<file path="src/rtl/fifo_word_packer_if.sv">
`default_nettype none
// ============================================================================
// Module   : fifo_word_packer_if
// Brief    : FIFO read-port and packed-word output bundle for fifo_word_packer.
// Revision : 1.0 - initial release
// ============================================================================
interface fifo_word_packer_if #(
    parameter int WIDTH = 8,
    parameter int PACK  = 4
);
    localparam int OUT_WIDTH = WIDTH * PACK;
    localparam int CNT_WIDTH = $clog2(PACK + 1);

    logic                 fifo_empty_i;
    logic [WIDTH-1:0]     fifo_rdata_i;
    logic                 fifo_rd_en_o;
    logic                 flush_i;
    logic                 out_valid_o;
    logic                 out_ready_i;
    logic [OUT_WIDTH-1:0] out_data_o;
    logic [CNT_WIDTH-1:0] out_count_o;
    logic                 busy_o;

    modport master (
        input  fifo_empty_i, fifo_rdata_i, flush_i, out_ready_i,
        output fifo_rd_en_o, out_valid_o, out_data_o, out_count_o, busy_o
    );

    modport slave (
        output fifo_empty_i, fifo_rdata_i, flush_i, out_ready_i,
        input  fifo_rd_en_o, out_valid_o, out_data_o, out_count_o, busy_o
    );
endinterface
`default_nettype wire

</file>
<file path="src/rtl/fifo_word_packer.sv">
`default_nettype none
// ============================================================================
// Module   : fifo_word_packer
// Brief    : Drains a byte FIFO and packs PACK entries per valid/ready word.
// Revision : 1.0 - initial release
// ============================================================================
module fifo_word_packer #(
    parameter int WIDTH = 8,
    parameter int PACK  = 4
) (
    input  wire logic            clk_i,
    input  wire logic            rst_i,
    fifo_word_packer_if.master   bus
);
    localparam int OUT_WIDTH = WIDTH * PACK;
    localparam int CNT_WIDTH = $clog2(PACK + 1);
    localparam logic [CNT_WIDTH-1:0] c_pack_cnt = CNT_WIDTH'(PACK);
    localparam logic [CNT_WIDTH:0]   c_pack_ext = (CNT_WIDTH + 1)'(PACK);

    typedef enum logic [0:0] {
        ST_FILL = 1'b0,
        ST_HOLD = 1'b1
    } state_t;

    state_t               state_q,      state_d;
    logic [CNT_WIDTH-1:0] lane_cnt_q,   lane_cnt_d;
    logic                 rd_pend_q,    rd_pend_d;
    logic                 flush_pend_q, flush_pend_d;
    logic                 out_valid_q,  out_valid_d;
    logic [CNT_WIDTH-1:0] out_count_q,  out_count_d;
    logic [OUT_WIDTH-1:0] data_q,       data_d;

    logic                 w_pop;
    logic [CNT_WIDTH:0]   w_occ;
    logic [CNT_WIDTH-1:0] w_cnt_inc;

    always_comb begin
        state_d      = state_q;
        lane_cnt_d   = lane_cnt_q;
        flush_pend_d = flush_pend_q | bus.flush_i;
        out_valid_d  = out_valid_q;
        out_count_d  = out_count_q;
        data_d       = data_q;

        // Lanes held plus the entry still in flight must leave room for one more.
        w_occ     = {1'b0, lane_cnt_q} + {{CNT_WIDTH{1'b0}}, rd_pend_q};
        w_pop     = (state_q == ST_FILL) && !bus.fifo_empty_i && !flush_pend_q
                    && (w_occ < c_pack_ext) && !rst_i;
        w_cnt_inc = lane_cnt_q + CNT_WIDTH'(1);
        rd_pend_d = w_pop;

        case (state_q)
            ST_FILL: begin
                if (rd_pend_q) begin
                    for (int k = 0; k < PACK; k++) begin
                        if (lane_cnt_q == CNT_WIDTH'(k)) begin
                            data_d[k*WIDTH +: WIDTH] = bus.fifo_rdata_i;
                        end
                    end
                    lane_cnt_d = w_cnt_inc;
                    if (w_cnt_inc == c_pack_cnt) begin
                        state_d     = ST_HOLD;
                        out_valid_d = 1'b1;
                        out_count_d = c_pack_cnt;
                        if (flush_pend_q) begin
                            flush_pend_d = bus.flush_i;
                        end
                    end
                end else if (flush_pend_q) begin
                    flush_pend_d = bus.flush_i;
                    if (lane_cnt_q != '0) begin
                        state_d     = ST_HOLD;
                        out_valid_d = 1'b1;
                        out_count_d = lane_cnt_q;
                    end
                end
            end
            ST_HOLD: begin
                // Pending flush survives the accept and is judged against empty lanes.
                if (bus.out_ready_i) begin
                    state_d     = ST_FILL;
                    out_valid_d = 1'b0;
                    out_count_d = '0;
                    lane_cnt_d  = '0;
                    data_d      = '0;
                end
            end
            default: begin
                state_d = ST_FILL;
            end
        endcase
    end

    always_ff @(posedge clk_i or posedge rst_i) begin
        if (rst_i) begin
            state_q      <= ST_FILL;
            lane_cnt_q   <= '0;
            rd_pend_q    <= 1'b0;
            flush_pend_q <= 1'b0;
            out_valid_q  <= 1'b0;
            out_count_q  <= '0;
            data_q       <= '0;
        end else begin
            state_q      <= state_d;
            lane_cnt_q   <= lane_cnt_d;
            rd_pend_q    <= rd_pend_d;
            flush_pend_q <= flush_pend_d;
            out_valid_q  <= out_valid_d;
            out_count_q  <= out_count_d;
            data_q       <= data_d;
        end
    end

    assign bus.fifo_rd_en_o = w_pop;
    assign bus.out_valid_o  = out_valid_q;
    assign bus.out_data_o   = data_q;
    assign bus.out_count_o  = out_count_q;
    assign bus.busy_o       = (lane_cnt_q != '0) | rd_pend_q | flush_pend_q | out_valid_q;
endmodule
`default_nettype wire

</file>
<file path="src/flat_wrapper.sv">
// flat-port wrapper written by rule: the top's interface ports become plain ports
module fifo_word_packer_flat 
#(
    parameter int WIDTH = 8,
    parameter int PACK  = 4
)
  (clk_i, rst_i, bus_fifo_empty_i, bus_fifo_rdata_i, bus_flush_i, bus_out_ready_i, bus_fifo_rd_en_o, bus_out_valid_o, bus_out_data_o, bus_out_count_o, bus_busy_o);
  fifo_word_packer_if #(.WIDTH(WIDTH), .PACK(PACK)) bus_i ();
  input  wire logic clk_i;
  input  wire logic rst_i;
  input wire logic [$bits(bus_i.fifo_empty_i)-1:0] bus_fifo_empty_i;
  input wire logic [$bits(bus_i.fifo_rdata_i)-1:0] bus_fifo_rdata_i;
  input wire logic [$bits(bus_i.flush_i)-1:0] bus_flush_i;
  input wire logic [$bits(bus_i.out_ready_i)-1:0] bus_out_ready_i;
  output wire logic [$bits(bus_i.fifo_rd_en_o)-1:0] bus_fifo_rd_en_o;
  output wire logic [$bits(bus_i.out_valid_o)-1:0] bus_out_valid_o;
  output wire logic [$bits(bus_i.out_data_o)-1:0] bus_out_data_o;
  output wire logic [$bits(bus_i.out_count_o)-1:0] bus_out_count_o;
  output wire logic [$bits(bus_i.busy_o)-1:0] bus_busy_o;
  assign bus_i.fifo_empty_i = bus_fifo_empty_i;
  assign bus_i.fifo_rdata_i = bus_fifo_rdata_i;
  assign bus_i.flush_i = bus_flush_i;
  assign bus_i.out_ready_i = bus_out_ready_i;
  assign bus_fifo_rd_en_o = bus_i.fifo_rd_en_o;
  assign bus_out_valid_o = bus_i.out_valid_o;
  assign bus_out_data_o = bus_i.out_data_o;
  assign bus_out_count_o = bus_i.out_count_o;
  assign bus_busy_o = bus_i.busy_o;
  fifo_word_packer #(.WIDTH(WIDTH), .PACK(PACK)) u_core (.clk_i(clk_i), .rst_i(rst_i), .bus(bus_i));
endmodule
</file>
<file path="config.mk">
export PLATFORM = ihp-sg13g2
export DESIGN_NAME = fifo_word_packer_flat
export DESIGN_NICKNAME = d
export VERILOG_FILES = /design/src/rtl/fifo_word_packer_if.sv /design/src/rtl/fifo_word_packer.sv /design/src/flat_wrapper.sv
export SDC_FILE = /design/constraint.sdc
export NUM_CORES = 1
export LEC_CHECK = 0
export BUFFER_PORTS_ARGS = -buffer_cell sg13g2_buf_2
export CAP_MARGIN = 20
export CORE_MARGIN = 24
export CORE_UTILIZATION = 40
export DETAILED_ROUTE_END_ITERATION = 10
export PLACE_DENSITY = 0.72
export SLEW_MARGIN = 10
export SYNTH_ARGS = -nofsm -noshare
export SYNTH_HDL_FRONTEND = slang
export SYNTH_SLANG_ARGS = --single-unit
</file>
<file path="constraint.sdc">
create_clock -name clk_i -period 1.75 [get_ports clk_i]
set_input_delay 0.2625 -clock clk_i [delete_from_list [all_inputs] [get_ports clk_i]]
set_output_delay 0.2625 -clock clk_i [all_outputs]
set_load 0.02 [all_outputs]
</file>
<file path="ihp-sg13g2_excerpts/config.mk">
# Some lines of ihp-sg13g2/config.mk
# The design's config.mk overrides what is set with ?=.
export DONT_USE_CELLS += \
sg13g2_lgcp_1 \
sg13g2_sighold \
sg13g2_slgcp_1 \
sg13g2_dfrbp_2
export CORE_MARGIN ?= 17.5
export PLACE_DENSITY ?= 0.65
export MIN_ROUTING_LAYER    ?= Metal2
export MAX_ROUTING_LAYER    ?= Metal5
</file>
<file path="ihp-sg13g2_excerpts/tech.lef">
# Some lines of ihp-sg13g2/lef/sg13g2_tech.lef
LAYER Metal2
  TYPE ROUTING ;
  DIRECTION VERTICAL ;
  PITCH 0.48 ;
  WIDTH 0.20 ;
END Metal2
LAYER Metal3
  TYPE ROUTING ;
  DIRECTION HORIZONTAL ;
  PITCH 0.42 ;
  WIDTH 0.20 ;
END Metal3
LAYER Metal4
  TYPE ROUTING ;
  DIRECTION VERTICAL ;
  PITCH 0.48 ;
  WIDTH 0.20 ;
END Metal4
LAYER Metal5
  TYPE ROUTING ;
  DIRECTION HORIZONTAL ;
  PITCH 0.42 ;
  WIDTH 0.20 ;
END Metal5
# Some lines of ihp-sg13g2/lef/sg13g2_stdcell.lef
SITE CoreSite
  CLASS CORE ;
  SIZE 0.48 BY 3.78 ;
END CoreSite
</file>
<file path="ihp-sg13g2_excerpts/setRC.tcl">
# Some lines of ihp-sg13g2/setRC.tcl
# kohm/um and pF/um, for estimates until the routed wires are extracted.
set_layer_rc -layer Metal2 -resistance 2.53519E-03 -capacitance 1.69121E-04
set_layer_rc -layer Metal3 -resistance 1.54329E-03 -capacitance 1.82832E-04
set_layer_rc -layer Metal4 -resistance 6.31424E-04 -capacitance 1.66454E-04
set_layer_rc -layer Metal5 -resistance 6.84051E-04 -capacitance 8.57431E-05
set_wire_rc -signal -resistance 2.07259E-03 -capacitance 1.73072E-04
set_wire_rc -clock -resistance 2.48603E-03 -capacitance 1.44812E-04
</file>
<file path="ihp-sg13g2_excerpts/cells.lib">
/* An excerpt, not the whole library; the values are those that the flow read. Cells: for some kinds
   of gate, the type with the most total area after synthesis (run 1). It also covers part of the
   worst setup path after layout (run 1). Some of that path's arcs have their delay table, with only
   the index points near the path's slews and loads. Everything else is left out. */
/* ihp-sg13g2/lib/sg13g2_stdcell_typ_1p20V_25C.lib */
library (sg13g2_stdcell_typ_1p20V_25C) {
  delay_model : table_lookup;
  capacitive_load_unit (1,pf);
  leakage_power_unit : "1pW";
  time_unit : "1ns";
  voltage_unit : "1V";
  nom_temperature : 25;
  nom_voltage : 1.2;
  operating_conditions (sg13g2_stdcell_typ_1p20V_25C) {
    process : 1;
    temperature : 25;
    voltage : 1.2;
  }
  lu_table_template (TIMING_DELAY_7x7ds1) {
    variable_1 : input_net_transition;
    variable_2 : total_output_net_capacitance;
  }
  cell (sg13g2_a21o_1) {
    area : 12.7008;
    cell_leakage_power : 158.296;
    pin (X) {
      direction : "output";
      function : "((A1*A2)+B1)";
    }
    pin (A1) {
      direction : "input";
      capacitance : 0.00271758;
    }
    pin (A2) {
      direction : "input";
      capacitance : 0.00280734;
    }
    pin (B1) {
      direction : "input";
      capacitance : 0.00263163;
    }
  }
  cell (sg13g2_buf_2) {
    area : 9.072;
    pin (X) {
      direction : "output";
      function : "A";
      timing () {
        related_pin : "A";
        timing_sense : positive_unate;
        timing_type : combinational;
        cell_fall (TIMING_DELAY_7x7ds1) {
          index_1 ("0.0186, 0.0966");
          index_2 ("0.001, 0.0468");
          values ( \
            "0.0610477, 0.122568", \
            "0.0973287, 0.160149" \
          );
        }
      }
    }
    pin (A) {
      direction : "input";
      capacitance : 0.00261926;
    }
  }
  cell (sg13g2_buf_8) {
    area : 23.5872;
    cell_leakage_power : 692.69;
    pin (X) {
      direction : "output";
      function : "A";
    }
    pin (A) {
      direction : "input";
      capacitance : 0.00856578;
    }
  }
  cell (sg13g2_dfrbpq_1) {
    area : 48.9888;
    cell_leakage_power : 510.516;
    pin (Q) {
      direction : "output";
      function : "IQ";
      timing () {
        related_pin : "CLK";
        timing_sense : non_unate;
        timing_type : rising_edge;
        cell_fall (TIMING_DELAY_7x7ds1) {
          index_1 ("0.0186, 0.0966");
          index_2 ("0.001, 0.0234");
          values ( \
            "0.154285, 0.209118", \
            "0.191894, 0.246853" \
          );
        }
      }
    }
    pin (CLK) {
      direction : "input";
      capacitance : 0.00276968;
    }
    pin (D) {
      direction : "input";
      capacitance : 0.00141962;
    }
    pin (RESET_B) {
      direction : "input";
      capacitance : 0.00508666;
    }
    ff (IQ,IQN) {
      clear : "RESET_B'";
      clocked_on : "CLK";
      next_state : "D";
    }
  }
  cell (sg13g2_nand3_1) {
    area : 9.072;
    pin (Y) {
      direction : "output";
      function : "!(A*B*C)";
      timing () {
        related_pin : "C";
        timing_sense : negative_unate;
        timing_type : combinational;
        cell_fall (TIMING_DELAY_7x7ds1) {
          index_1 ("0.174, 0.3294");
          index_2 ("0.001, 0.0234");
          values ( \
            "0.099889, 0.250183", \
            "0.123249, 0.295429" \
          );
        }
      }
    }
    pin (A) {
      direction : "input";
      capacitance : 0.00287977;
    }
    pin (B) {
      direction : "input";
      capacitance : 0.00300949;
    }
    pin (C) {
      direction : "input";
      capacitance : 0.00297917;
    }
  }
  cell (sg13g2_nor2b_1) {
    area : 9.072;
    cell_leakage_power : 130.258;
    pin (Y) {
      direction : "output";
      function : "!(A+!B_N)";
    }
    pin (A) {
      direction : "input";
      capacitance : 0.00292348;
    }
    pin (B_N) {
      direction : "input";
      capacitance : 0.00226593;
    }
  }
  cell (sg13g2_nor4_1) {
    area : 10.8864;
    pin (Y) {
      direction : "output";
      function : "!(A+B+C+D)";
      timing () {
        related_pin : "A";
        timing_sense : negative_unate;
        timing_type : combinational;
        cell_rise (TIMING_DELAY_7x7ds1) {
          index_1 ("0.0966, 0.174, 0.3294");
          index_2 ("0.001, 0.0234");
          values ( \
            "0.141161, 0.408673", \
            "0.158012, 0.427982", \
            "0.18102, 0.462158" \
          );
        }
      }
    }
    pin (A) {
      direction : "input";
      capacitance : 0.00298675;
    }
    pin (B) {
      direction : "input";
      capacitance : 0.003003;
    }
    pin (C) {
      direction : "input";
      capacitance : 0.00297233;
    }
    pin (D) {
      direction : "input";
      capacitance : 0.00283259;
    }
  }
  cell (sg13g2_o21ai_1) {
    area : 9.072;
    cell_leakage_power : 126.64;
    pin (Y) {
      direction : "output";
      function : "!((A1+A2)*B1)";
    }
    pin (A1) {
      direction : "input";
      capacitance : 0.00337155;
    }
    pin (A2) {
      direction : "input";
      capacitance : 0.0033406;
    }
    pin (B1) {
      direction : "input";
      capacitance : 0.00320963;
    }
  }
}
</file>
; ---- Word level (Yosys, flattened, before mapping)
; Cells that the tools add are included.
[totals]
ff_bits = 42
inputBits = 13
out_inout_bits = 38
[classes]
addsub = 2
order_cmp = 1
n_eq_ne = 13
n_mux = 31
n_bitwise = 5
n_reduce_logical = 15
[op_table]
columns = cell, count
row1 = 32-bit 2-to-1 mux, 2
row2 = 32-bit one-hot mux with 2 select lines, 1
row3 = 8-bit 2-to-1 mux, 4
row4 = 3-bit 2-to-1 mux, 6
row5 = 1-bit 2-to-1 mux, 14
row6 = 3-bit one-hot mux with 2 select lines, 2
row7 = 3-bit AND reduction, 4
row8 = 2-bit != test (second input constant), 5
row9 = 3-bit by 2-bit equality test with 1-bit output (second input constant), 2
row10 = 3-bit by 1-bit adder with 4-bit output, 1
row11 = 1-bit logical AND, 4
row12 = 4-bit by 3-bit < comparator with 1-bit output (second input constant), 1
row13 = 1-bit bitwise OR, 4
row14 = 1-bit one-hot mux with 2 select lines, 2
row15 = 4-bit AND reduction, 1
row16 = 3-bit by 1-bit adder with 3-bit output (second input constant), 1
row17 = 3-bit by 1-bit equality test with 1-bit output (second input constant), 1
row18 = 3-bit equality test (second input constant), 1
row19 = 1-bit zero test, 3
row20 = 3-bit zero test, 1
row21 = 3-bit by 1-bit != test with 1-bit output (second input constant), 1
row22 = 3-bit by 2-bit != test with 1-bit output (second input constant), 1
row23 = 3-bit != test (second input constant), 1
row24 = 3-bit nonzero test, 1
row25 = other kinds (3), 3

; ---- Longest topological paths before layout
; Gate-level depths: netlist (run 1).
[logic_depth]
ltp_word = 5
ltp_mapped = 7
mapped_depth_nobuf = 4

; ---- Least setup slack after synthesis (run 1)
; No wires, ideal clock.
[synth_timing]
path_kind = register to output
from = reg u_core.state_q
to = out bus_fifo_rd_en_o
arrival_time_ns = 0.821
required_ns = 1.487
slack_ns = 0.666
path_stages_with_launch = 5
n_path_buf = 2
cell_sequence = dfrbpq_1 -> buf_8 -> buf_1 -> or4_1 -> nor3_1
[synth_between]
elab_chain_cells = 5
[synth_rtl]
columns = element, line_no
row1 = from (decl), fifo_word_packer.sv:25  ; state_t state_q, state_d;
row2 = from (signal assigned), fifo_word_packer.sv:104  ; state_q <= state_d;
row3 = 1-bit inverter, fifo_word_packer.sv:47  ; w_pop = (state_q == ST_FILL) && !bus.fifo_empty_i && !flush_pend_q
row4 = 1-bit logical AND (2 in a row), fifo_word_packer.sv:47
row5 = 1-bit logical AND (2 in a row), fifo_word_packer.sv:48  ; && (w_occ < c_pack_ext) && !rst_i;
row6 = to (decl), flat_wrapper.sv:15  ; output wire logic [$bits(bus_i.fifo_rd_en_o)-1:0] bus_fifo_rd_en_o;
; No other way between the ends.

; ---- Worst setup path after layout (run 1)
[layout_timing]
from = reg u_core.rd_pend_q
to = out bus_busy_o
[layout_between]
elab_chain_cells = 3
[layout_rtl]
columns = element, line_no
row1 = from (decl), fifo_word_packer.sv:27  ; logic rd_pend_q, rd_pend_d;
row2 = from (signal assigned), fifo_word_packer.sv:106  ; rd_pend_q <= rd_pend_d;
row3 = 1-bit bitwise OR (3 in a row), fifo_word_packer.sv:118  ; assign bus.busy_o = (lane_cnt_q != '0) | rd_pend_q | flush_pend_q | out_valid_q;
row4 = to (decl), flat_wrapper.sv:19  ; output wire logic [$bits(bus_i.busy_o)-1:0] bus_busy_o;
; No other way between the ends.

; ---- The excerpt's cells in the synthesized netlist (run 1)
[synth_cell_usage]
columns = lib_cell, count, total_area_um2
row1 = dfrbpq_1, 42, 2057.5
row2 = o21ai_1, 37, 335.7
row3 = buf_8, 6, 141.5
row4 = a21o_1, 10, 127.0
row5 = nor2b_1, 14, 127.0
row6 = nand3_1, 12, 108.9
row7 = buf_2, 3, 27.2
row8 = nor4_1, 1, 10.9
row9 = other types (20), 81, 727.5
row10 = all cells, 206, 3663.2

; ---- Cell delays on the worst setup path of the routed design (run 1)
; With extracted wires. A load is pins plus wire; the timer also models wire resistance, so a delay can differ from the table's value at that load.
[layout_launch]
path_kind = register to output
launch_clock_arrival_ns = 0.2250
[layout_path_arcs]
columns = lib_cell, pins, edges, wire_delay_in_ns, input_transition_ns, output_load_pF, arc_delay_ns
row1 = dfrbpq_1, CLK->Q, rise->fall, 0.0000, 0.0425, 0.0147, 0.1993
row2 = buf_1, A->X, fall->fall, 0.0000, 0.0532, 0.0341, 0.1466
row3 = nor4_1, A->Y, fall->rise, 0.0005, 0.1110, 0.0153, 0.3158
row4 = nand3_1, C->Y, rise->fall, 0.0001, 0.3081, 0.0058, 0.1562
row5 = buf_2, A->X, fall->fall, 0.0001, 0.0946, 0.0237, 0.1273
[layout_capture]
arrival_time_ns = 1.1714
required_ns = 1.4875
slack_ns = 0.3161

==> results of run 1 <==
## power by group
group	internal, W	switching, W
clock network	0.000199	0.000215
logic	0.000402	0.000524
registers	0.00169	0.000108
## layer usage
metal   GRT usage (%)  share of wire [%]  vias up
Metal1              -                  -      877
Metal2           13.1                 52      716
Metal3           8.40                 46       38
Metal4              0                2.4        0
Metal5              0                  0        -
## final timing paths
check                                          start                         to  slack (ps)  cells after the start
worst max register to register        u_core.state_q   u_core.bus.out_data_o[6]         480                      6
max in group asynchronous                      rst_i  u_core.bus.out_data_o[27]        1000                      4
worst min register to register  u_core.lane_cnt_q[0]  u_core.bus.out_count_o[0]         290                      2
worst min-delay path                     bus_flush_i        u_core.flush_pend_q         190                      3
min in group asynchronous                      rst_i  u_core.bus.out_data_o[29]         340                      2
worst max-delay path                u_core.rd_pend_q                 bus_busy_o         320                      4
## cell usage in the layout (no fill, tap or decap), types with 2 or more instances in the layout
master / n
sg13g2_a21oi_1: 3
sg13g2_and2_1: 2
sg13g2_nand3_1: 12
sg13g2_a21o_1: 10
sg13g2_o21ai_1: 37
sg13g2_xnor2_1: 2
sg13g2_nor2b_1: 14
sg13g2_nand3b_1: 5
sg13g2_nor4_2: 2
sg13g2_nand2_1: 16
sg13g2_dfrbpq_1: 42
sg13g2_nor3_1: 12
sg13g2_inv_1: 24
sg13g2_buf_4: 9
sg13g2_buf_2: 52
sg13g2_buf_1: 25
sg13g2_nand2b_1: 5
## kinds of logic after synthesis
| family | count (synthesis) | share of synthesized area (%) |
|---|---|---|
| xor gates and xnor gates | 3 | 1.19 |
| buffers and inverters | 34 | 9.06 |
| and+or+nand+nor | 75 | 19.5 |
| DFF | 42 | 56.2 |
| AOI/OAI and AO/OA | 52 | 14.1 |
## worst register-to-register path: cells and delay by family (launching register included)
kind	cells	stage delay, ps
compound gates	2	290
buf+inv	2	330
flops	1	230
simple gates	2	320
## cell type report
cell class / count / area share [%]
Clock inverter: 6 / 0.769
Multi-Input combinational cell: 130 / 30.0
Timing Repair Buffer: 77 / 15.4
Inverter: 18 / 2.31
Sequential cell: 42 / 48.5
Clock buffer: 9 / 3.08
## through the flow
step / cell area [µm²] / util, % / power, W
floorplan: 3660 / - / 0.00248
global placement: 4080 / 47.1 / 0.00274
detailed placement: 4080 / 47.1 / 0.00276
CTS: 4250 / 49.0 / 0.00317
global route: 4250 / 49.0 / 0.00332
finish: 4250 / 49.0 / 0.00314
## state kept, by name, indices dropped and copies added (netlist names)
register and cells:
u_core.state_q 1, u_core.bus.out_count_o 3, u_core.bus.out_data_o 32, u_core.bus.out_valid_o 1, u_core.rd_pend_q 1, u_core.flush_pend_q 1
u_core.lane_cnt_q 3
==> metrics.log, run 1 <==
[metrics] outcome: completed
[metrics] number of clock sinks: 42
[metrics] Seq cells post-synth: 42
[metrics] Max H-tree Level: 3
[metrics] accumulated negative setup slack: 0 ps
[metrics] overall via count from detail_route: 1631
[metrics] Static Leakage: 293 nW
[metrics] number of fill cells in the layout: 524
[metrics] root cell of the clock tree: sg13g2_buf_4
[metrics] number of input and output port buffers inserted: 50
[metrics] Initial DRT Pass Iterations: 4
[metrics] fraction of post-synthesis cell area in the top cell type by area: 56.2%
[metrics] Setup WS post-layout: 316 ps
[metrics] total global-route track usage: 5.23%
[metrics] master of the slowest instance on the critical path: sg13g2_nor4_1
[metrics] classification of the worst setup path: reg -> out
[metrics] HPWL reported at the end of detailed placement: 5990 µm
[metrics] grt ovf: 0
[metrics] gate count of the mapped netlist: 206
[metrics] CP Buf/Inv Count: 2
[metrics] vias per cell: 5.78
[metrics] Wirelength per Cell: 26.4 µm
[metrics] count of final setup violators: 0
[metrics] number of gates given a new drive strength after cts: 0
[metrics] worst-path cell chain: buf_1 > nor4_1 > nand3_1 > buf_2
[metrics] die width: 144 µm
[metrics] number of library cell types mapped by synthesis: 28
[metrics] actual transition at the worst max-transition pin: 360 ps
[metrics] smallest hold slack: 191 ps
[metrics] site row count: 24
[metrics] setup repair after global routing missed its margin: no
[metrics] # diodes: 0
[metrics] mean cell area of the mapped netlist: 17.8 µm²
[metrics] Clock Pin Slew Worst Setup and Hold Paths: 50 ps
[metrics] Top FF cell, synth: sg13g2_dfrbpq_1
[metrics] area taken by multi-input logic gates: 1270 µm²
[metrics] ratio of total power to cell area: 740 nW/µm²
[metrics] Die Ht: 144 µm
[metrics] delay contributed by the slowest stage of the critical path: 320 ps
[metrics] total setup buffers inserted after CTS: 0
[metrics] Metal3 layer wire length in the routed design: 3380 µm
[metrics] pins over their fanout limit: 0
[metrics] post-detailed-routing wire length: 7430 µm
[metrics] launching element type of the critical path: register
[metrics] data required time of the worst path: 1490 ps
[metrics] DR WL Metal4: 177 µm
[metrics] Period minus WS final: 1430 ps
[metrics] synth top area cells: sg13g2_dfrbpq_1 (56%), sg13g2_o21ai_1 (9.2%), sg13g2_buf_8 (3.9%)
[metrics] relative area change from synthesis to final layout: 15.9%
[metrics] most common library cells after synthesis: sg13g2_dfrbpq_1 (42), sg13g2_o21ai_1 (37), sg13g2_inv_1 (18), sg13g2_nand2_1 (16), sg13g2_nor2b_1 (14)
[metrics] Yosys warning total: 1
[metrics] Hold Crit Class: in -> reg
[metrics] Worst Skew: 9.07 ps
[metrics] DRT iter0 DRCs: 171
[metrics] share of synthesized area occupied by flip-flops and latches: 56.2%
[metrics] cell accounting for the most synthesized area: sg13g2_dfrbpq_1
[metrics] core region area: 8670 µm²
[metrics] nets in the synthesized netlist: 219
[metrics] share of final-layout standard cells stronger than drive strength 1: 22.7%
[metrics] area used by sequential logic in the layout: 2060 µm²
[metrics] Setup Slack @ Placement: 510 ps
[metrics] global placement routability congestion: 0.489
[metrics] Die Outline Area: 20600 µm²
[metrics] non-filler cells in the finished layout: 282
[metrics] DRC errors left: 0
[metrics] number of global-route vias before repair: 1766
[metrics] Tapcell Cnt: 0
[metrics] global-route wire length before repair: 11600 µm
[metrics] insertion delay to the later sink of the worst-skew pair: 230 ps
[metrics] TritonCTS clock tree: done
[metrics] max-slew violations: 0
[metrics] Max clock buf depth: 2
[metrics] total CTS buffers: 9
[metrics] Hold Violations, Final: 0
[metrics] sort of element at the end of the critical path: primary output
[metrics] headroom to the max-slew limit: 85.7%
[metrics] achievable frequency: 697 MHz
[metrics] cell family contributing the most delay on the critical path: simple AND/OR/NAND/NOR gates
[metrics] Metal2 Wirelength: 3870 µm
[metrics] arrival time worst endpoint: 1170 ps
[metrics] number of antenna violations at the first check in global routing: 0
[metrics] DP Cell Count: 267
[metrics] post-synth design cell area: 3660 µm²
[metrics] ports placed on the boundary: 51
[metrics] final critical-path share of the clock period: 81.9%
[metrics] max capacitance violation total: 0
[metrics] most frequent cell after synthesis: sg13g2_dfrbpq_1
[metrics] quantity of hold-fixing buffers added after cts: 0
[metrics] effective utilization at floorplan: 42.3%
[metrics] remaining antenna violation count after routing: 0
[metrics] critical path peak fanout: 8
[metrics] IR Drop Worst-Case VDD: 6.17 mV
[metrics] net total in the final layout: 291
[metrics] pin count of the biggest net entering global routing: 9
Power figures use the tool's default switching activity.
==> run 2, diff against run 1 <==
ABC_AREA = 1   (was unset)
PLACE_DENSITY = 0.75   (was 0.72)
clock period = 1.2 ns   (was 1.75 ns; I/O delays follow)
==> run 2 against run 1 <==
- synthesized cell count up 4.9%
- routed wire length fell by 9.2%
- die area is 3.9% lower
- combinational power increased by 56%
- register-to-register slack got worse by 350 ps
- power grew 53%
- global-route usage shrank 0.39 points
- clock skew decreased by 5.9 ps
- first-iteration DRC count down 43%
- critical path type unchanged
- largest power group unchanged
==> metrics.log, run 2 <==
[metrics] Static Leakage: 260 nW (-11%)
[metrics] share of final-layout standard cells stronger than drive strength 1: 24.2% (+1.5 points)
[metrics] commonest cells after routing, fill and taps aside: sg13g2_nand2_1 (55), sg13g2_buf_2 (52), sg13g2_inv_1 (43)
[metrics] root cell of the clock tree: sg13g2_buf_4
[metrics] Max clock buf depth: 2 (unchanged)
[metrics] die width: 141 µm (-2.0%)
[metrics] total global-route track usage: 4.84% (-0.39 points)
[metrics] Wirelength per Cell: 23.0 µm (-13%)
[metrics] IR Drop Worst-Case VDD: 8.60 mV (+39%)
[metrics] final critical-path share of the clock period: 90.3%
[metrics] post-detailed-routing wire length: 6750 µm (-9.2%)
[metrics] Setup crit start: u_core.state_q
[metrics] vias per cell: 5.35 (-7.4%)
[metrics] ports placed on the boundary: 51 (unchanged)
[metrics] # diodes: 0 (unchanged)
[metrics] final standard cell area without fillers: 4120 µm² (-2.9%)
[metrics] effective utilization at floorplan: 42.8% (+0.53 points)
[metrics] net total in the final layout: 302 (+3.8%)
[metrics] grt ovf: 0 (unchanged)
[metrics] global placement routability congestion: 0.526 (+7.7%)
[metrics] number of fill cells in the layout: 501 (-4.4%)
[metrics] relative area change from synthesis to final layout: 19.5%
[metrics] switching power share of the total: 29.2% (+2.3 points)
[metrics] launching element type of the critical path: register
[metrics] flip-flop count of the largest register after layout: 32 (unchanged)
[metrics] Die Outline Area: 19800 µm² (-3.9%)
[metrics] total setup buffers inserted after CTS: 0 (unchanged)
[metrics] Worst Skew: 3.14 ps (-5.93 ps)
[metrics] remaining antenna violation count after routing: 0 (unchanged)
[metrics] classification of the worst setup path: reg -> out
[metrics] share of synthesized area occupied by flip-flops and latches: 59.7% (+3.5 points)
[metrics] utilization after layout: 51.2% (+2.2 points)
[metrics] HPWL reported at the end of detailed placement: 5480 µm (-8.5%)
[metrics] number of antenna violations at the first check in global routing: 0 (unchanged)
[metrics] outcome: completed
[metrics] sort of element at the end of the critical path: primary output
[metrics] achievable frequency: 922 MHz
[metrics] accumulated negative setup slack: 0 ps (unchanged)
[metrics] ratio of total power to cell area: 1170 nW/µm² (+58%)
[metrics] Seq cells post-synth: 42 (unchanged)
[metrics] actual transition at the worst max-transition pin: 254 ps (-105 ps)
[metrics] mean cell area of the mapped netlist: 16.0 µm² (-10%)
[metrics] internal cell power: 0.00340 W (+48%)
[metrics] DRT iter0 DRCs: 97 (-43%)
[metrics] Hold Violations, Final: 0 (unchanged)
[metrics] Min-Delay Startpoint: bus_flush_i
[metrics] headroom to the max-slew limit: 89.9% (+4.2 points)
[metrics] TritonCTS clock tree: done
[metrics] post-synth design cell area: 3450 µm² (-5.9%)
[metrics] commonest non-fill, non-tap cell in the layout: sg13g2_nand2_1
[metrics] critical path peak fanout: 7 (-1)
[metrics] quantity of hold-fixing buffers added after cts: 0 (unchanged)
[metrics] Period minus WS final: 1080 ps
[metrics] insertion delay to the later sink of the worst-skew pair: 220 ps (about the same)
[metrics] Tapcell Cnt: 0 (unchanged)
[metrics] number of global-route vias before repair: 1658 (-6.1%)
[metrics] Clock Pin Slew Worst Setup and Hold Paths: 40 ps (about the same)
[metrics] gate count of the mapped netlist: 216 (+4.9%)
[metrics] most common library cells after synthesis: sg13g2_nand2_1 (56), sg13g2_dfrbpq_1 (42), sg13g2_inv_1 (37), sg13g2_o21ai_1 (36), sg13g2_nor2_1 (13)
[metrics] sequential fraction of design power: 57.6% (+0.3 points)
[metrics] fraction of post-synthesis cell area in the top cell type by area: 59.7% (+3.5 points)
[metrics] number of library cell types mapped by synthesis: 20 (-29%)
[metrics] count of final setup violators: 0 (unchanged)
[metrics] clock network fraction of design power: 12.5% (-0.7 points)
[metrics] total CTS buffers: 9 (unchanged)
[metrics] data required time of the worst path: 1020 ps (-470 ps)
[metrics] max capacitance violation total: 0 (unchanged)
[metrics] Initial DRT Pass Iterations: 4 (unchanged)
[metrics] Die Ht: 141 µm (-2.0%)
[metrics] global-route wire length before repair: 10500 µm (-9.8%)
[metrics] number of gates given a new drive strength after cts: 0 (unchanged)
[metrics] synth top area cells: sg13g2_dfrbpq_1 (60%), sg13g2_nand2_1 (12%), sg13g2_o21ai_1 (9.5%)
[metrics] Hold Crit Class: in -> reg
[metrics] portion of total power attributed to combinational logic: 29.9% (+0.4 points)
[metrics] Max H-tree Level: 3 (unchanged)
[metrics] number of input and output port buffers inserted: 50 (unchanged)
[metrics] nets in the synthesized netlist: 229 (+4.6%)
[metrics] smallest hold slack: 119 ps (-71.4 ps)
[metrics] number of clock sinks: 42 (unchanged)
[metrics] switching power of the nets: 0.00141 W (+66%)
[metrics] site row count: 23 (-4.2%)
[metrics] arrival time worst endpoint: 900 ps (-270 ps)
[metrics] max-slew violations: 0 (unchanged)
[metrics] pins over their fanout limit: 0 (unchanged)
[metrics] setup repair after global routing missed its margin: no
[metrics] core region area: 8050 µm² (-7.1%)
[metrics] DRC errors left: 0 (unchanged)
[metrics] pin count of the biggest net entering global routing: 9 (unchanged)
[metrics] Yosys warning total: 1 (unchanged)
[metrics] Top FF cell, synth: sg13g2_dfrbpq_1
[metrics] overall via count from detail_route: 1569 (-3.8%)
[metrics] launch point of the worst reg-to-reg path: u_core.rd_pend_q
[metrics] area after detailed placement: 3950 µm² (-3.3%)
[metrics] most frequent cell after synthesis: sg13g2_nand2_1
[metrics] cell accounting for the most synthesized area: sg13g2_dfrbpq_1
run 2: power groups by stage:
| stage | Combinational (W) | Sequential, W | Clock, W |
|---|---|---|---|
| floorplan | 0.000682 | 0.00300 | 0 |
| global placement | 0.00144 | 0.00278 | 0 |
| detailed placement | 0.00146 | 0.00279 | 0 |
| CTS | 0.00146 | 0.00277 | 0.000614 |
| global route | 0.00162 | 0.00282 | 0.000673 |
| finish | 0.00144 | 0.00277 | 0.000600 |
run 2: final cells by class:
cell class                 instances  area [µm²]  area share (%)
sequential                        42        2060            50.0
multi-input combinational        130        1090            26.5
timing repair buffer              68         588            14.3
clock buffer                       9         131            3.17
clock inverter                     6        32.7           0.793
inverter                          38         220            5.33
run 2: final timing paths:
| check | end | cells past startpoint | slack (ps) |
|---|---|---|---|
| max | bus_fifo_rd_en_o | 5 | 120 |
| min | u_core.flush_pend_q | 2 | 120 |
| max reg2reg | u_core.bus.out_data_o[3] | 5 | 130 |
| min reg2reg | u_core.bus.out_count_o[1] | 2 | 290 |
| max in group asynchronous | u_core.bus.out_data_o[21] | 3 | 640 |
| min in group asynchronous | u_core.state_q | 3 | 430 |
run 2: metrics by stage:
stage	power (W)	setup WS [ps]	std cells
after floorplan	0.00369	80.0	216
after global placement	0.00423	162	278
after detailed placement	0.00425	78.0	278
after CTS	0.00485	44.8	293
after global routing	0.00511	10.2	293
final	0.00481	116	293
run 2: metal layers:
metal | routed length (µm) | up-vias | global-route usage [%] | part of all wire, %
Metal5 | 0 | - | 0 | 0
Metal4 | 101 | 0 | 0 | 1.5
Metal3 | 3150 | 23 | 8.00 | 47
Metal2 | 3500 | 690 | 11.8 | 52
Metal1 | - | 856 | - | -
run 2: kinds of logic after synthesis:
family,share of synthesized area [%]
buffers and inverters,8.89
and+or+nand+nor,19.3
AOI/OAI and AO/OA,11.7
DFF,59.7
xor gates and xnor gates,0.421
run 2: worst max-delay path, stage by stage (launching register included):
cell	delay (ps)
sg13g2_dfrbpq_2	220
sg13g2_buf_1	100
sg13g2_nor2_2	90
sg13g2_nand2_1	70
sg13g2_a21oi_1	90
sg13g2_buf_2	120
==> run 3, diff against run 2 <==
MAX_ROUTING_LAYER = Metal4   (was unset)
PLACE_DENSITY = 0.66   (was 0.75)
==> run 3 against run 2 <==
- first-iteration DRC count is 11% lower
- clock-buffer cell count stayed put
- sequential share of layout area is 0.26 points lower
- routed wire length is 1.6% higher
- sequential power hardly changed
- largest cell class unchanged
- worst hold slack worse by 12 ps
- die area stayed put
==> metrics.log, run 3 (same netlist as run 2, synthesis figures left out) <==
[metrics] ports placed on the boundary: 51 (unchanged)
[metrics] critical path peak fanout: 7 (unchanged)
[metrics] global placement routability congestion: 0.608 (+15%)
[metrics] DRT iter0 DRCs: 86 (-11%)
[metrics] share of final-layout standard cells stronger than drive strength 1: 24.2% (unchanged)
[metrics] relative area change from synthesis to final layout: 20.1%
[metrics] data required time of the worst path: 1020 ps (about the same)
[metrics] Max clock buf depth: 2 (unchanged)
[metrics] portion of total power attributed to combinational logic: 30.0% (about the same)
[metrics] Max H-tree Level: 3 (unchanged)
[metrics] count of final setup violators: 0 (unchanged)
[metrics] Clock Pin Slew Worst Setup and Hold Paths: 50 ps (about the same)
[metrics] number of input and output port buffers inserted: 50 (unchanged)
[metrics] net total in the final layout: 302 (unchanged)
[metrics] grt ovf: 0 (unchanged)
[metrics] switching power of the nets: 0.00142 W (+0.67%)
[metrics] Die Outline Area: 19800 µm² (unchanged)
[metrics] total CTS buffers: 9 (unchanged)
[metrics] sort of element at the end of the critical path: primary output
[metrics] Initial DRT Pass Iterations: 4 (unchanged)
[metrics] sequential fraction of design power: 57.2% (-0.4 points)
[metrics] core region area: 8050 µm² (unchanged)
[metrics] launching element type of the critical path: register
[metrics] site row count: 23 (unchanged)
[metrics] effective utilization at floorplan: 42.8% (unchanged)
[metrics] number of clock sinks: 42 (unchanged)
[metrics] max capacitance violation total: 0 (unchanged)
[metrics] final critical-path share of the clock period: 89.8% (-0.57 points)
[metrics] Wirelength per Cell: 23.4 µm (+1.6%)
[metrics] pins over their fanout limit: 0 (unchanged)
[metrics] pin count of the biggest net entering global routing: 9 (unchanged)
[metrics] flip-flop count of the largest register after layout: 32 (unchanged)
[metrics] Min-Delay Startpoint: bus_flush_i
[metrics] commonest cells after routing, fill and taps aside: sg13g2_nand2_1 (55), sg13g2_buf_2 (52), sg13g2_inv_1 (43)
[metrics] launch point of the worst reg-to-reg path: u_core.state_q
[metrics] number of antenna violations at the first check in global routing: 0 (unchanged)
[metrics] outcome: completed
[metrics] Period minus WS final: 1080 ps (-6.83 ps)
[metrics] root cell of the clock tree: sg13g2_buf_4
[metrics] Hold Crit Class: in -> reg
[metrics] commonest non-fill, non-tap cell in the layout: sg13g2_nand2_1
[metrics] die width: 141 µm (unchanged)
[metrics] global-route wire length before repair: 10300 µm (-1.2%)
[metrics] arrival time worst endpoint: 900 ps (about the same)
[metrics] non-filler cells in the finished layout: 293 (unchanged)
[metrics] Hold Violations, Final: 0 (unchanged)
[metrics] insertion delay to the later sink of the worst-skew pair: 230 ps (about the same)
[metrics] number of global-route vias before repair: 1638 (-1.2%)
[metrics] DRC errors left: 0 (unchanged)
[metrics] remaining antenna violation count after routing: 0 (unchanged)
[metrics] HPWL reported at the end of detailed placement: 5400 µm (-1.4%)
[metrics] Hold Path Sink: u_core.flush_pend_q
[metrics] clock network fraction of design power: 12.8% (+0.3 points)
[metrics] total global-route track usage: 6.85% (+2.0 points)
[metrics] max-slew violations: 0 (unchanged)
[metrics] Worst Skew: 7.56 ps (+4.43 ps)
[metrics] internal cell power: 0.00340 W (about the same)
[metrics] post-detailed-routing wire length: 6860 µm (+1.6%)
[metrics] reg-to-reg endpoint: u_core.bus.out_data_o[1]
[metrics] setup slack, reg-to-reg: 140 ps (about the same)
[metrics] classification of the worst setup path: reg -> out
[metrics] TritonCTS clock tree: done
[metrics] Tapcell Cnt: 0 (unchanged)
[metrics] IR Drop Worst-Case VDD: 17.2 mV (+100%)
[metrics] Die Ht: 141 µm (unchanged)
[metrics] vias per cell: 5.23 (-2.4%)
[metrics] overall via count from detail_route: 1531 (-2.4%)
[metrics] headroom to the max-slew limit: 90.5% (+0.66 points)
[metrics] actual transition at the worst max-transition pin: 238 ps (-16.5 ps)
[metrics] achievable frequency: 928 MHz (+0.63%)
[metrics] worst hold stages: 2 (unchanged)
[metrics] # diodes: 0 (unchanged)
[metrics] final standard cell area without fillers: 4140 µm² (+0.44%)
[metrics] smallest hold slack: 107 ps (-12.2 ps)
[metrics] area after detailed placement: 3970 µm² (+0.64%)
[metrics] ratio of total power to cell area: 1160 nW/µm² (-0.20%)
[metrics] quantity of hold-fixing buffers added after cts: 0 (unchanged)
[metrics] accumulated negative setup slack: 0 ps (unchanged)
[metrics] Static Leakage: 261 nW (+0.40%)
[metrics] DP Cell Count: 278 (unchanged)
[metrics] cell count of the worst reg-to-reg path: 5 (unchanged)
[metrics] switching power share of the total: 29.4% (+0.13 points)
[run 3: cell type report]
class,instances,area (µm²)
repair buffers,68,611
multi-input cells,130,1090
inverters,38,220
fillers,492,3920
clock inverters,6,32.7
flip-flops and latches,42,2060
clock buffers,9,131
[run 3: worst max-delay path, cell delays in order (launching register included)]
cell and delay, ps:
sg13g2_dfrbpq_1 260, sg13g2_nand2_1 90, sg13g2_inv_1 100, sg13g2_a21oi_1 100, sg13g2_buf_2 120
[run 3: per-stage QoR]
| step | total power, W | setup slack (ps) | util (%) |
|---|---|---|---|
| 5_1_grt | 0.00512 | -8.12 | 51.4 |
| 3_5_place_dp | 0.00426 | 147 | 49.3 |
| 4_1_cts | 0.00489 | 87.9 | 51.3 |
| 3_3_place_gp | 0.00425 | 144 | 49.3 |
| 2_1_floorplan | 0.00369 | 80.0 | - |
| 6_report | 0.00482 | 123 | 51.4 |
[run 3: power groups by stage]
stage / combinational (W) / sequential (W) / clock, W
after CTS: 0.00149 / 0.00276 / 0.000637
after floorplan: 0.000682 / 0.00300 / 0
after detailed placement: 0.00148 / 0.00278 / 0
after global routing: 0.00163 / 0.00280 / 0.000692
after global placement: 0.00148 / 0.00278 / 0
final: 0.00145 / 0.00275 / 0.000617
[run 3: worst max path at each step]
stage                     cells after the start  slack, ps                   endpoint                 start
final                                         4        120           bus_fifo_rd_en_o  u_core.lane_cnt_q[0]
after global routing                          5         -8                 bus_busy_o  u_core.lane_cnt_q[0]
after CTS                                     5         90                 bus_busy_o  u_core.lane_cnt_q[0]
after detailed placement                      5        150   u_core.bus.out_data_o[1]        u_core.state_q
after global placement                        5        140  u_core.bus.out_data_o[27]        u_core.state_q
after floorplan                               1         80  u_core.bus.out_count_o[0]                 rst_i
[run 3: routing by layer]
layer,up-vias,track usage [%],wire (µm)
Metal1,857,-,-
Metal2,659,11.8,3590
Metal3,15,8.29,3200
Metal4,0,0,68
Metal5,-,-,0
[run 3: timing repair]
action                     CTS  global route
setup buffers                0             0
resized for setup            0             1
setup endpoints to repair    0             1
